`src/rtl/dctlb_ptn.sv`:
```
// rtl/dctlb_ptn.sv - multi-channel L1 data-TLB front end
// Per-channel request FIFOs with round-robin prefetch injection, plus an L2TLB snoop relay FSM.
module dctlb_ptn #(
  parameter int NCH      = 2,
  parameter int DEPTH    = 2,
  parameter int LADDR_W  = 39,
  parameter int CANON_W  = 32,
  parameter int HPADDR_W = 11,
  parameter int PPADDR_W = 3,
  parameter int COREID_W = 6
) (
  input  logic                         clk,
  input  logic                         reset,
  input  logic [NCH-1:0]               core_valid,
  output logic [NCH-1:0]               core_retry,
  input  logic [NCH*LADDR_W-1:0]       core_laddr,
  input  logic [NCH*COREID_W-1:0]      core_coreid,
  input  logic                         pfe_valid,
  output logic                         pfe_retry,
  input  logic [LADDR_W-1:0]           pfe_laddr,
  input  logic                         pfe_l2,
  output logic [NCH-1:0]               fwd_valid,
  input  logic [NCH-1:0]               fwd_retry,
  output logic [NCH*COREID_W-1:0]      fwd_coreid,
  output logic [NCH-1:0]               fwd_prefetch,
  output logic [NCH-1:0]               fwd_fault,
  output logic [NCH*HPADDR_W-1:0]      fwd_hpaddr,
  output logic [NCH*PPADDR_W-1:0]      fwd_ppaddr,
  input  logic                         snoop_valid,
  output logic                         snoop_retry,
  input  logic [HPADDR_W-1:0]          snoop_hpaddr,
  output logic                         cmd_valid,
  input  logic                         cmd_retry,
  output logic [HPADDR_W-1:0]          cmd_hpaddr,
  output logic                         sack_valid,
  input  logic                         sack_retry,
  output logic [HPADDR_W-1:0]          sack_hpaddr
);
  localparam int AW     = $clog2(DEPTH);
  localparam int PW     = AW + 1;
  localparam int RRW    = (NCH > 1) ? $clog2(NCH) : 1;
  localparam int UW     = LADDR_W - 12;
  localparam int NCHUNK = (UW + HPADDR_W - 1) / HPADDR_W;
  localparam int PADW   = NCHUNK * HPADDR_W;

  typedef struct packed {
    logic [COREID_W-1:0] coreid;
    logic                prefetch;
    logic                fault;
    logic [HPADDR_W-1:0] hpaddr;
    logic [PPADDR_W-1:0] ppaddr;
  } ent_t;

  // Translation happens on enqueue so the FIFO head drives the outputs directly.
  function automatic ent_t xlate(input logic [LADDR_W-1:0] a,
                                 input logic [COREID_W-1:0] id,
                                 input logic pf);
    ent_t e;
    logic [PADW-1:0] pad;
    e          = '0;
    e.coreid   = id;
    e.prefetch = pf;
    e.ppaddr   = a[12+PPADDR_W-1:12];
    e.fault    = (a != LADDR_W'($signed(a[CANON_W-1:0])));
    pad        = PADW'(a[LADDR_W-1:12]);
    for (int c = 0; c < NCHUNK; c++) begin
      e.hpaddr = e.hpaddr ^ pad[HPADDR_W-1:0];
      pad      = pad >> HPADDR_W;
    end
    return e;
  endfunction

  logic [NCH-1:0] full, empty, enq, deq, elig, pf_grant_raw, pf_grant;
  logic [RRW-1:0] rr_q, rr_d, rr_next;
  logic           pf_found, pf_acc;

  always_comb begin
    pf_found     = 1'b0;
    pf_grant_raw = '0;
    rr_next      = rr_q;
    elig         = ~core_valid & ~full;
    for (int i = 0; i < NCH; i++) begin
      if (!pf_found && elig[i] && RRW'(i) >= rr_q) begin
        pf_found        = 1'b1;
        pf_grant_raw[i] = 1'b1;
        rr_next         = (i == NCH - 1) ? '0 : RRW'(i + 1);
      end
    end
    for (int i = 0; i < NCH; i++) begin
      if (!pf_found && elig[i] && RRW'(i) < rr_q) begin
        pf_found        = 1'b1;
        pf_grant_raw[i] = 1'b1;
        rr_next         = (i == NCH - 1) ? '0 : RRW'(i + 1);
      end
    end
  end

  assign pf_acc     = pfe_valid && !pfe_l2 && pf_found;
  assign pf_grant   = pf_acc ? pf_grant_raw : '0;
  assign pfe_retry  = pfe_valid && !pfe_l2 && !pf_found;
  assign rr_d       = pf_acc ? rr_next : rr_q;
  assign enq        = (core_valid & ~full) | pf_grant;
  assign core_retry = full;

  always_ff @(posedge clk) begin
    if (!reset) rr_q <= '0;
    else        rr_q <= rr_d;
  end

  for (genvar i = 0; i < NCH; i++) begin : g_ch
    ent_t           mem_q [DEPTH];
    logic [PW-1:0]  wr_q, rd_q;
    ent_t           enq_ent, head;

    assign full[i]  = (wr_q[PW-1] != rd_q[PW-1]) && (wr_q[AW-1:0] == rd_q[AW-1:0]);
    assign empty[i] = (wr_q == rd_q);
    assign deq[i]   = !empty[i] && !fwd_retry[i];
    assign enq_ent  = core_valid[i]
                    ? xlate(core_laddr[i*LADDR_W +: LADDR_W], core_coreid[i*COREID_W +: COREID_W], 1'b0)
                    : xlate(pfe_laddr, '0, 1'b1);
    assign head     = empty[i] ? '0 : mem_q[rd_q[AW-1:0]];

    always_ff @(posedge clk) begin
      if (!reset) begin
        wr_q <= '0;
        rd_q <= '0;
      end else begin
        if (enq[i]) begin
          mem_q[wr_q[AW-1:0]] <= enq_ent;
          wr_q                <= wr_q + 1'b1;
        end
        if (deq[i]) rd_q <= rd_q + 1'b1;
      end
    end

    assign fwd_valid[i]                          = !empty[i];
    assign fwd_coreid[i*COREID_W +: COREID_W]    = head.coreid;
    assign fwd_prefetch[i]                       = head.prefetch;
    assign fwd_fault[i]                          = head.fault;
    assign fwd_hpaddr[i*HPADDR_W +: HPADDR_W]    = head.hpaddr;
    assign fwd_ppaddr[i*PPADDR_W +: PPADDR_W]    = head.ppaddr;
  end

  typedef enum logic [1:0] {S_IDLE, S_CMD, S_SACK} snp_state_e;
  snp_state_e          state_q, state_d;
  logic [HPADDR_W-1:0] snp_hp_q, snp_hp_d;

  always_comb begin
    state_d     = state_q;
    snp_hp_d    = snp_hp_q;
    snoop_retry = 1'b1;
    cmd_valid   = 1'b0;
    sack_valid  = 1'b0;
    case (state_q)
      S_IDLE: begin
        snoop_retry = 1'b0;
        if (snoop_valid) begin
          snp_hp_d = snoop_hpaddr;
          state_d  = S_CMD;
        end
      end
      S_CMD: begin
        cmd_valid = 1'b1;
        if (!cmd_retry) state_d = S_SACK;
      end
      S_SACK: begin
        sack_valid = 1'b1;
        if (!sack_retry) state_d = S_IDLE;
      end
      default: state_d = S_IDLE;
    endcase
  end

  always_ff @(posedge clk) begin
    if (!reset) begin
      state_q  <= S_IDLE;
      snp_hp_q <= '0;
    end else begin
      state_q  <= state_d;
      snp_hp_q <= snp_hp_d;
    end
  end

  assign cmd_hpaddr  = snp_hp_q;
  assign sack_hpaddr = snp_hp_q;
endmodule

```
`config.mk`:
```
export PLATFORM = asap7
export DESIGN_NAME = dctlb_ptn
export DESIGN_NICKNAME = d
export VERILOG_FILES = /design/src/rtl/dctlb_ptn.sv
export SDC_FILE = /design/constraint.sdc
export NUM_CORES = 1
export LEC_CHECK = 0
export BUFFER_PORTS_ARGS = -buffer_cell BUFx2_ASAP7_75t_R
export CAP_MARGIN = 20
export CORE_ASPECT_RATIO = 0.5
export CORE_MARGIN = 0.75
export CORE_UTILIZATION = 57
export CORNER = BC
export CTS_CLUSTER_SIZE = 10
export DETAILED_ROUTE_END_ITERATION = 16
export PLACE_DENSITY_LB_ADDON = 0.12
export SYNTH_ARGS = -nofsm -noshare
export SYNTH_HDL_FRONTEND = slang
export SYNTH_SLANG_ARGS = --single-unit
export TNS_END_PERCENT = 20
```
`constraint.sdc`:
```
# times in ps, capacitances in fF
create_clock -name clk -period 320 [get_ports clk]
set_clock_uncertainty 5 [all_clocks]
set_input_delay 16 -clock clk [delete_from_list [all_inputs] [get_ports clk]]
set_output_delay 16 -clock clk [all_outputs]
set_load 0.5 [all_outputs]
```
==> results of run 1 <==
## repair_timing
item	4_1_cts	5_1_grt
endpoints found under the hold margin	57	0
hold buffers	51	0
resized for setup	0	0
endpoints found under the setup margin	0	0
## state kept, by name, summed over array words and instances, names as in the netlist, named ones only
name	flops
g_ch.mem_q	88
cmd_hpaddr	11
g_ch.rd_q	4
g_ch.wr_q	4
state_q	2
rr_q	1
## path summary, 6_finish.rpt
check	startpoint	endpoint	slack, ps	cells after the start
max	g_ch[1].wr_q[0]	fwd_prefetch[1]	41	5
min	fwd_retry[1]	flop	2	5
max reg2reg	g_ch[0].wr_q[0]	g_ch[1].mem_q[1][15]	69	6
min reg2reg	g_ch[1].mem_q[1][8]	g_ch[1].mem_q[1][8]	32	1
## metal layers
metal / vias to the layer above / routed length (um) / track usage [%]
M7: - / 0 / 0
M4: 154 / 159 / 3.11
M6: 0 / 0 / 0
M1: 2819 / - / -
M5: 0 / 127 / 4.37
M3: 429 / 856 / 21.3
M2: 3646 / 743 / 25.7
## cells by family (layout without fill, tap and decap cells)
group / count (synthesis) / count (layout)
compound gates: 200 / 200
xor+xnor: 58 / 58
simple gates: 218 / 218
flops: 112 / 112
buf+inv: 145 / 349
## cells in the final DEF (no fill, tap or decap), drive strengths merged
master and count:
OA21 66, OR3 16, AO21 49, AOI221 1
NAND2 102, OR4 5, OAI21 2, AO32 1
AND3 30, OA211 56, XNOR2 47, OR5 4
NOR2 7, AND4 19, BUF 261, AOI21 25
INV 88, OR2 1, DFFHQN 112, AND2 34
XOR2 11
## worst max-delay path, stage by stage, from the launching register on
cell	delay [ps]
DFFHQNx1	50
XNOR2x2	30
AND2x2	19
INVx1	37
OA211x2	50
BUFx2	15
## area by class of cell
| cell class | count | area [um^2] |
|---|---|---|
| well taps | 66 | 1.92 |
| inverters | 83 | 3.67 |
| clock buffers | 11 | 1.22 |
| clock inverters | 5 | 0.583 |
| fillers | 945 | 51.3 |
| repair buffers | 250 | 18.4 |
| multi-input cells | 476 | 50.0 |
| flip-flops and latches | 112 | 32.7 |
## power breakdown
part / switching, mW / internal, mW / total, mW
clock network: 0.198 / 0.109 / 0.306
registers: 0.157 / 0.921 / 1.08
logic: 0.478 / 0.697 / 1.18
total: 0.833 / 1.73 / 2.56
## through the flow
step / hold slack, ps / area (um^2)
3_3_place_gp: 30.9 / 103
2_1_floorplan: 19.5 / 92.1
3_5_place_dp: 31.2 / 103
5_1_grt: 0.142 / 108
4_1_cts: 0.182 / 108
6_report: 2.18 / 108
==> flow_summary.yaml, run 1 <==
status:
  outcome: "completed"
logic_synthesis:
  synth_seq_cells: 112
  yosys.area_share.simple_pct: 21.3
  synth_nets: 884
  yosysSeqAreaShare_pct: 35.5
  async_reset_ff_share_pct: 0
  synth-xor-area-share_pct: 10.1
  synth_top_cell_by_area: "DFFHQNx1"
  synthTopCellsByCount: "DFFHQNx1, NAND2x1, INVx1, OA21x2, OA211x2"
  synth_area_leaders: "DFFHQNx1, NAND2x1, XNOR2x2, OA21x2, OA211x2"
  synth_most_common_cell: "DFFHQNx1"
  syn_area_per_cell_um2: 0.126
  synthFlopType: "DFFHQNx1"
  synth_comb_area_leader: "compound AO/OA/AOI/OAI gates"
  synth_compound_area_share_pct: 22.8
  syn_inst: 733
  ys_types: 29
  ys_warn_count: 1
  synth_fa_ha_area_share_pct: 0
  synth_top_area_share_pct: 35.5
  synthesis.area_um2: 92.1
floorplanning:
  coreArea_um2: 160
  dieArea_um2: 204
  start_util_pct: 57.7
  pin_count: 225
  dieHeight_um: 10.5
  row_count: 33
  die_w_um: 19.5
pwr:
  vdd_drop_max_mv: 5.83
  pwr_density_cell_mw_per_mm2: 23600
  power_mw: 2.56
  p_leak_nw: 69.1
clock_network:
  post-cts-setup-buffers: 0
  cts_tree: "done"
  htree_levels: 3
  cts_buffers: 9
  cts.sinks: 112
  clockRootBuffer: "BUFx4"
  max-clock-path-buffers: 2
  path_clk_slew_ps: 24
  insertion_delay_ps: 51
timing:
  timing.final.crit_share_pct: 87.2
  fmaxAchievable_ghz: 3.58
  drv_slew: 0
  finalCriticalPeriod_ps: 279
  tightest_slew_ps: 109
  hold_viol_final: 0
  rsz0062_at_grt: "no"
  slew_headroom_pct: 65.9
  final.setup.tns_ps: 0
  setup_ws_ps: 41.1
  setup_viol: 0
place:
  placed_cells: 936
  hpwl_mm: 1.35
  port_buffers: 188
  post-place-ws_ps: 74.3
  gp_congestion: 0.558
flow_run:
  cap_violations: 0
grt:
  grt_start_max_net_pins: 45
  grt_usage_pct: 11.1
  grt_overflow: 0
  grt_pass1_vias: 6754
  grt_pass1_wl_mm: 2.99
route:
  vias: 7048
  drt-total-wl_mm: 1.89
  wl_per_cell_um: 1.88
  viasPerCell: 7.03
  first_pass_iters: 3
  drt_iter0_markers: 156
  ant_nets: 0
  drc: 0
final_layout:
  antenna_cells: 0
  layout.cells.non_filler: 1003
  area_growth_pct: 17.7
  fin_nets: 1083
  final_core_utilization_pct: 67.9
  layout-drive-gt1-share_pct: 51.4
critical_path:
  timing_worst_setup_path_type: "flop to output port"
  cp.arrival_ps: 258
  required_ps: 299
  critPathMaxFanout: 23
  crit_path_end_kind: "output port"
  start_kind: "flop"
worst_hold_path:
  holdCritPathClass: "input port to flop"
No activity file was read; power rests on OpenSTA's default activity.
==> run 2, diff against run 1 <==
==> constraint.sdc (replaced) <==
# times in ps, capacitances in fF
create_clock -name clk -period 320 [get_ports clk]
set_clock_uncertainty 5 [all_clocks]
set_input_delay 48 -clock clk [delete_from_list [all_inputs] [get_ports clk]]
set_output_delay 48 -clock clk [all_outputs]
set_load 0.5 [all_outputs]
==> flow_summary.yaml, run 2 (synthesis gave the netlist of run 1 again) <==
final_layout:
  layout-drive-gt1-share_pct: 48.8
  antenna_cells: 0
  fin_nets: 1033
  seq_area_um2: 32.7
  area_growth_pct: 14.5
  largest_reg_flops: 88
  final_cell_mix: "BUFx2, DFFHQNx1, NAND2x1"
  layout.cells.non_filler: 952
  mostFrequentLayoutCell: "BUFx2"
  final_core_utilization_pct: 66.0
  n_fill_cell: 920
  multiInputGateArea_um2: 50.0
grt:
  grt_overflow: 0
  grt_start_max_net_pins: 45
  grt_usage_pct: 10.9
  grt_pass1_vias: 6521
  grt_pass1_wl_mm: 2.93
worst_hold_path:
  min_from: "fwd_retry[0]"
  holdPathStages: 3
  holdCritPathClass: "input port to flop"
critical_path:
  cp.arrival_ps: 257
  worstReg2RegStart: "g_ch[0].wr_q[0]"
  timing_worst_setup_path_type: "flop to output port"
  crit_path_end_kind: "output port"
  r2r-end: "g_ch[1].mem_q[1][5]"
  worst-r2r-setup-slack_ps: 61
  required_ps: 267
  crit_chain: "XNOR2x1 -> AND2x2 -> INVx1 -> OA211x2 -> BUFx2"
  worst_r2r_path_depth: 6
  crit_end: "fwd_hpaddr[3]"
  cp_slowest_cell: "DFFHQNx1"
  critPathMaxFanout: 23
  startpoint: "g_ch[0].wr_q[0]"
  start_kind: "flop"
  critical-path-max-stage-delay_ps: 56
route:
  drt_iter0_markers: 157
  drc: 0
  first_pass_iters: 3
  wl_per_cell_um: 1.94
  viasPerCell: 7.13
  drt-total-wl_mm: 1.85
  vias: 6784
  ant_nets: 0
floorplanning:
  coreArea_um2: 160
  row_count: 33
  dieArea_um2: 204
  start_util_pct: 57.7
  pin_count: 225
  die_w_um: 19.5
  dieHeight_um: 10.5
clock_network:
  cts.sinks: 112
  htree_levels: 3
  postCtsHoldBufs: 0
  max-clock-path-buffers: 2
  insertion_delay_ps: 51
  path_clk_slew_ps: 25
  cts_tree: "done"
  cts_buffers: 9
  clockRootBuffer: "BUFx4"
timing:
  finalCriticalPeriod_ps: 310
  tightest_slew_ps: 133
  hold_viol_final: 0
  fmaxAchievable_ghz: 3.22
  drv_slew: 0
  final.setup.tns_ps: 0
  slew_headroom_pct: 58.4
  setup_ws_ps: 9.53
  timing.final.crit_share_pct: 97.0
  setup_viol: 0
  rsz0062_at_grt: "no"
status:
  outcome: "completed"
pwr:
  p_leak_nw: 67.4
  pwr_density_cell_mw_per_mm2: 24500
  power_mw: 2.59
  vdd_drop_max_mv: 6.62
place:
  port_buffers: 188
  hpwl_mm: 1.36
  gp_congestion: 0.558
  post-place-ws_ps: 45.6
  placed_cells: 937
flow_run:
  cap_violations: 0
## run 2: cell count changes in the layout (fill, tap and decap cells not counted), sizes merged
| cell | change |
|---|---|
| BUF | -49 |
| INV | -3 |
| CKINVDC | +1 |
## run 2: critical path, delay by kind of cell, from the launching register on
family,cells,cell delay [ps]
xor+xnor,1,25
simple gates,1,21
buf+inv,2,50
flops,1,56
compound gates,1,48
## run 2: area by class of cell
| cell class | instances | share of cell area [%] |
|---|---|---|
| clock inverters | 3 | 0.512 |
| repair buffers | 200 | 14.0 |
| flip-flops and latches | 112 | 31.0 |
| multi-input cells | 476 | 47.4 |
| well taps | 66 | 1.83 |
| clock buffers | 12 | 1.73 |
| inverters | 83 | 3.50 |
## run 2: per-layer routing
metal	share of wire [%]	global-route usage [%]	routed length [um]	vias up
M3	44	20.2	821	390
M7	0	0	0	-
M1	-	-	-	2719
M2	41	25.6	755	3517
M4	7.5	3.16	138	158
M6	0	0	0	0
M5	7.2	4.66	134	0
## run 2: per-stage QoR
step,hold WS [ps],cell area (um^2)
2_1_floorplan,30.2,92.1
3_3_place_gp,31.0,103
6_report,11.6,105
3_5_place_dp,31.2,103
4_1_cts,10.6,105
5_1_grt,9.09,105
## run 2: power by group
group	internal (mW)	total, mW	leakage (nW)	switching [mW]
clock network	0.160	0.348	1.87	0.187
registers	0.921	1.08	16.8	0.157
logic	0.683	1.16	48.8	0.476
total	1.76	2.59	67.4	0.821
## run 2: worst min-delay path by stage
stage / slack, ps / endpoint
after floorplan: 30 / g_ch[1].mem_q[1][0]
after global placement: 31 / g_ch[1].mem_q[1][10]
after detailed placement: 31 / g_ch[1].mem_q[1][13]
after CTS: 11 / flop
after global routing: 9 / g_ch[1].mem_q[0][21]
final: 12 / flop
## run 2: timing repair
action / in CTS / in global routing
gates resized for setup: 0 / 1
setup endpoints to repair: 0 / 5
setup buffers: 0 / 0
==> run 3, diff against run 2 <==
--- a/config.mk
+++ b/config.mk
@@ -13,6 +13,7 @@
 export CORNER = BC
 export CTS_CLUSTER_SIZE = 10
 export DETAILED_ROUTE_END_ITERATION = 16
+export HOLD_SLACK_MARGIN = 2.0
 export PLACE_DENSITY_LB_ADDON = 0.12
 export SYNTH_ARGS = -nofsm -noshare
 export SYNTH_HDL_FRONTEND = slang
==> constraint.sdc (replaced) <==
# times in ps, capacitances in fF
create_clock -name clk -period 390 [get_ports clk]
set_clock_uncertainty 5 [all_clocks]
set_input_delay 58.5 -clock clk [delete_from_list [all_inputs] [get_ports clk]]
set_output_delay 58.5 -clock clk [all_outputs]
set_load 0.5 [all_outputs]
==> flow_summary.yaml, run 3 (synthesis gave the netlist of run 1 again) <==
clock_network:
  insertion_delay_ps: 52
  postCtsHoldBufs: 0
  path_clk_slew_ps: 30
  htree_levels: 3
  cts_resized: 0
  clockRootBuffer: "BUFx4"
  cts.sinks: 112
  max-clock-path-buffers: 2
  post-cts-setup-buffers: 0
  cts_tree: "done"
  cts_buffers: 9
critical_path:
  cp_top_family: "buffers and inverters"
  start_kind: "flop"
  r2r-end: "g_ch[0].mem_q[0][6]"
  critical-path-max-stage-delay_ps: 50
  cp_num_cells: 5
  worstReg2RegStart: "g_ch[0].wr_q[0]"
  crit_path_end_kind: "output port"
  crit_chain: "XNOR2x2 -> AND2x2 -> INVx1 -> OA211x2 -> BUFx2"
  critPathMaxFanout: 23
  worst-r2r-setup-slack_ps: 119
  cp_slowest_cell: "DFFHQNx1"
  timing_worst_setup_path_type: "flop to output port"
  worst_r2r_path_depth: 7
  crit_buf_inv: 2
  cp.arrival_ps: 258
  required_ps: 327
  startpoint: "g_ch[1].wr_q[0]"
route:
  viasPerCell: 7.16
  ant_nets: 0
  drt-total-wl_mm: 1.82
  drc: 0
  wl_per_cell_um: 1.91
  vias: 6824
  first_pass_iters: 4
  drt_iter0_markers: 126
place:
  post-place-ws_ps: 123
  placed_cells: 937
  hpwl_mm: 1.35
  port_buffers: 188
  gp_congestion: 0.562
  place_area_um2: 103
timing:
  holdWs_ps: 21.1
  fmaxAchievable_ghz: 3.11
  setup_ws_ps: 68.0
  finalCriticalPeriod_ps: 322
  final.setup.tns_ps: 0
  drv_slew: 0
  slew_headroom_pct: 64.7
  tightest_slew_ps: 113
  timing.final.crit_share_pct: 82.6
  setup_viol: 0
  hold_viol_final: 0
  rsz0062_at_grt: "no"
worst_hold_path:
  holdPathStages: 3
  holdCritPathClass: "input port to flop"
  hold_path_end: "g_ch[1].mem_q[0][20]"
  min_from: "core_coreid[10]"
final_layout:
  final_core_utilization_pct: 66.3
  layout.cells.non_filler: 953
  final_area_um2: 106
  n_fill_cell: 893
  final_cell_mix: "BUFx2, DFFHQNx1, NAND2x1"
  layout-drive-gt1-share_pct: 48.7
  fin_nets: 1033
  mostFrequentLayoutCell: "BUFx2"
  area_growth_pct: 15.0
  largest_reg_flops: 88
  antenna_cells: 0
floorplanning:
  dieHeight_um: 10.5
  row_count: 33
  die_w_um: 19.5
  start_util_pct: 57.7
  pin_count: 225
  coreArea_um2: 160
  dieArea_um2: 204
flow_run:
  cap_violations: 0
grt:
  grt_overflow: 0
  grt_pass1_vias: 6395
  grt_start_max_net_pins: 45
  grt_usage_pct: 10.7
  grt_pass1_wl_mm: 2.89
status:
  outcome: "completed"
pwr:
  power_mw: 2.15
  vdd_drop_max_mv: 4.87
  pwr_density_cell_mw_per_mm2: 20300
  p_leak_nw: 67.9
## run 3: power breakdown
| part | switching, mW | internal (mW) | total (mW) | leakage (nW) |
|---|---|---|---|---|
| sequential | 0.129 | 0.756 | 0.885 | 16.8 |
| clock | 0.165 | 0.153 | 0.318 | 2.28 |
| combinational | 0.388 | 0.562 | 0.951 | 48.9 |
## run 3: worst register-to-register path: cells and delay by family (launching register included)
kind,cells,stage delay [ps]
AND/OR/NAND/NOR,3,113
flip-flops,1,56
buffers and inverters,2,46
XOR/XNOR,1,28
AO/OA/AOI/OAI,1,17
## run 3: layout make-up
cell class                      instances  area (um^2)  area share [%]
Multi-Input combinational cell        476         50.0            47.2
Timing Repair Buffer                  200         14.9            14.0
Clock buffer                           12         2.03            1.91
Tap cell                               66         1.92            1.82
Sequential cell                       112         32.7            30.8
Inverter                               83         3.67            3.47
Clock inverter                          4        0.729           0.689
## run 3: worst max-delay path by stage
stage          slack [ps]                  end
5_1_grt                57         fwd_fault[0]
2_1_floorplan         169  g_ch[1].mem_q[1][7]
4_1_cts                67         fwd_fault[0]
6_report               68       fwd_hpaddr[15]
3_3_place_gp          123  g_ch[0].mem_q[0][8]
3_5_place_dp          123  g_ch[0].mem_q[0][9]
## run 3: layer usage
metal | wire (um) | global-route usage [%] | share of wire [%]
M2 | 728 | 25.1 | 40
M3 | 784 | 19.4 | 43
M4 | 165 | 3.45 | 9.1
M5 | 140 | 4.85 | 7.7
M6 | 0 | 0 | 0
M7 | 0 | 0 | 0
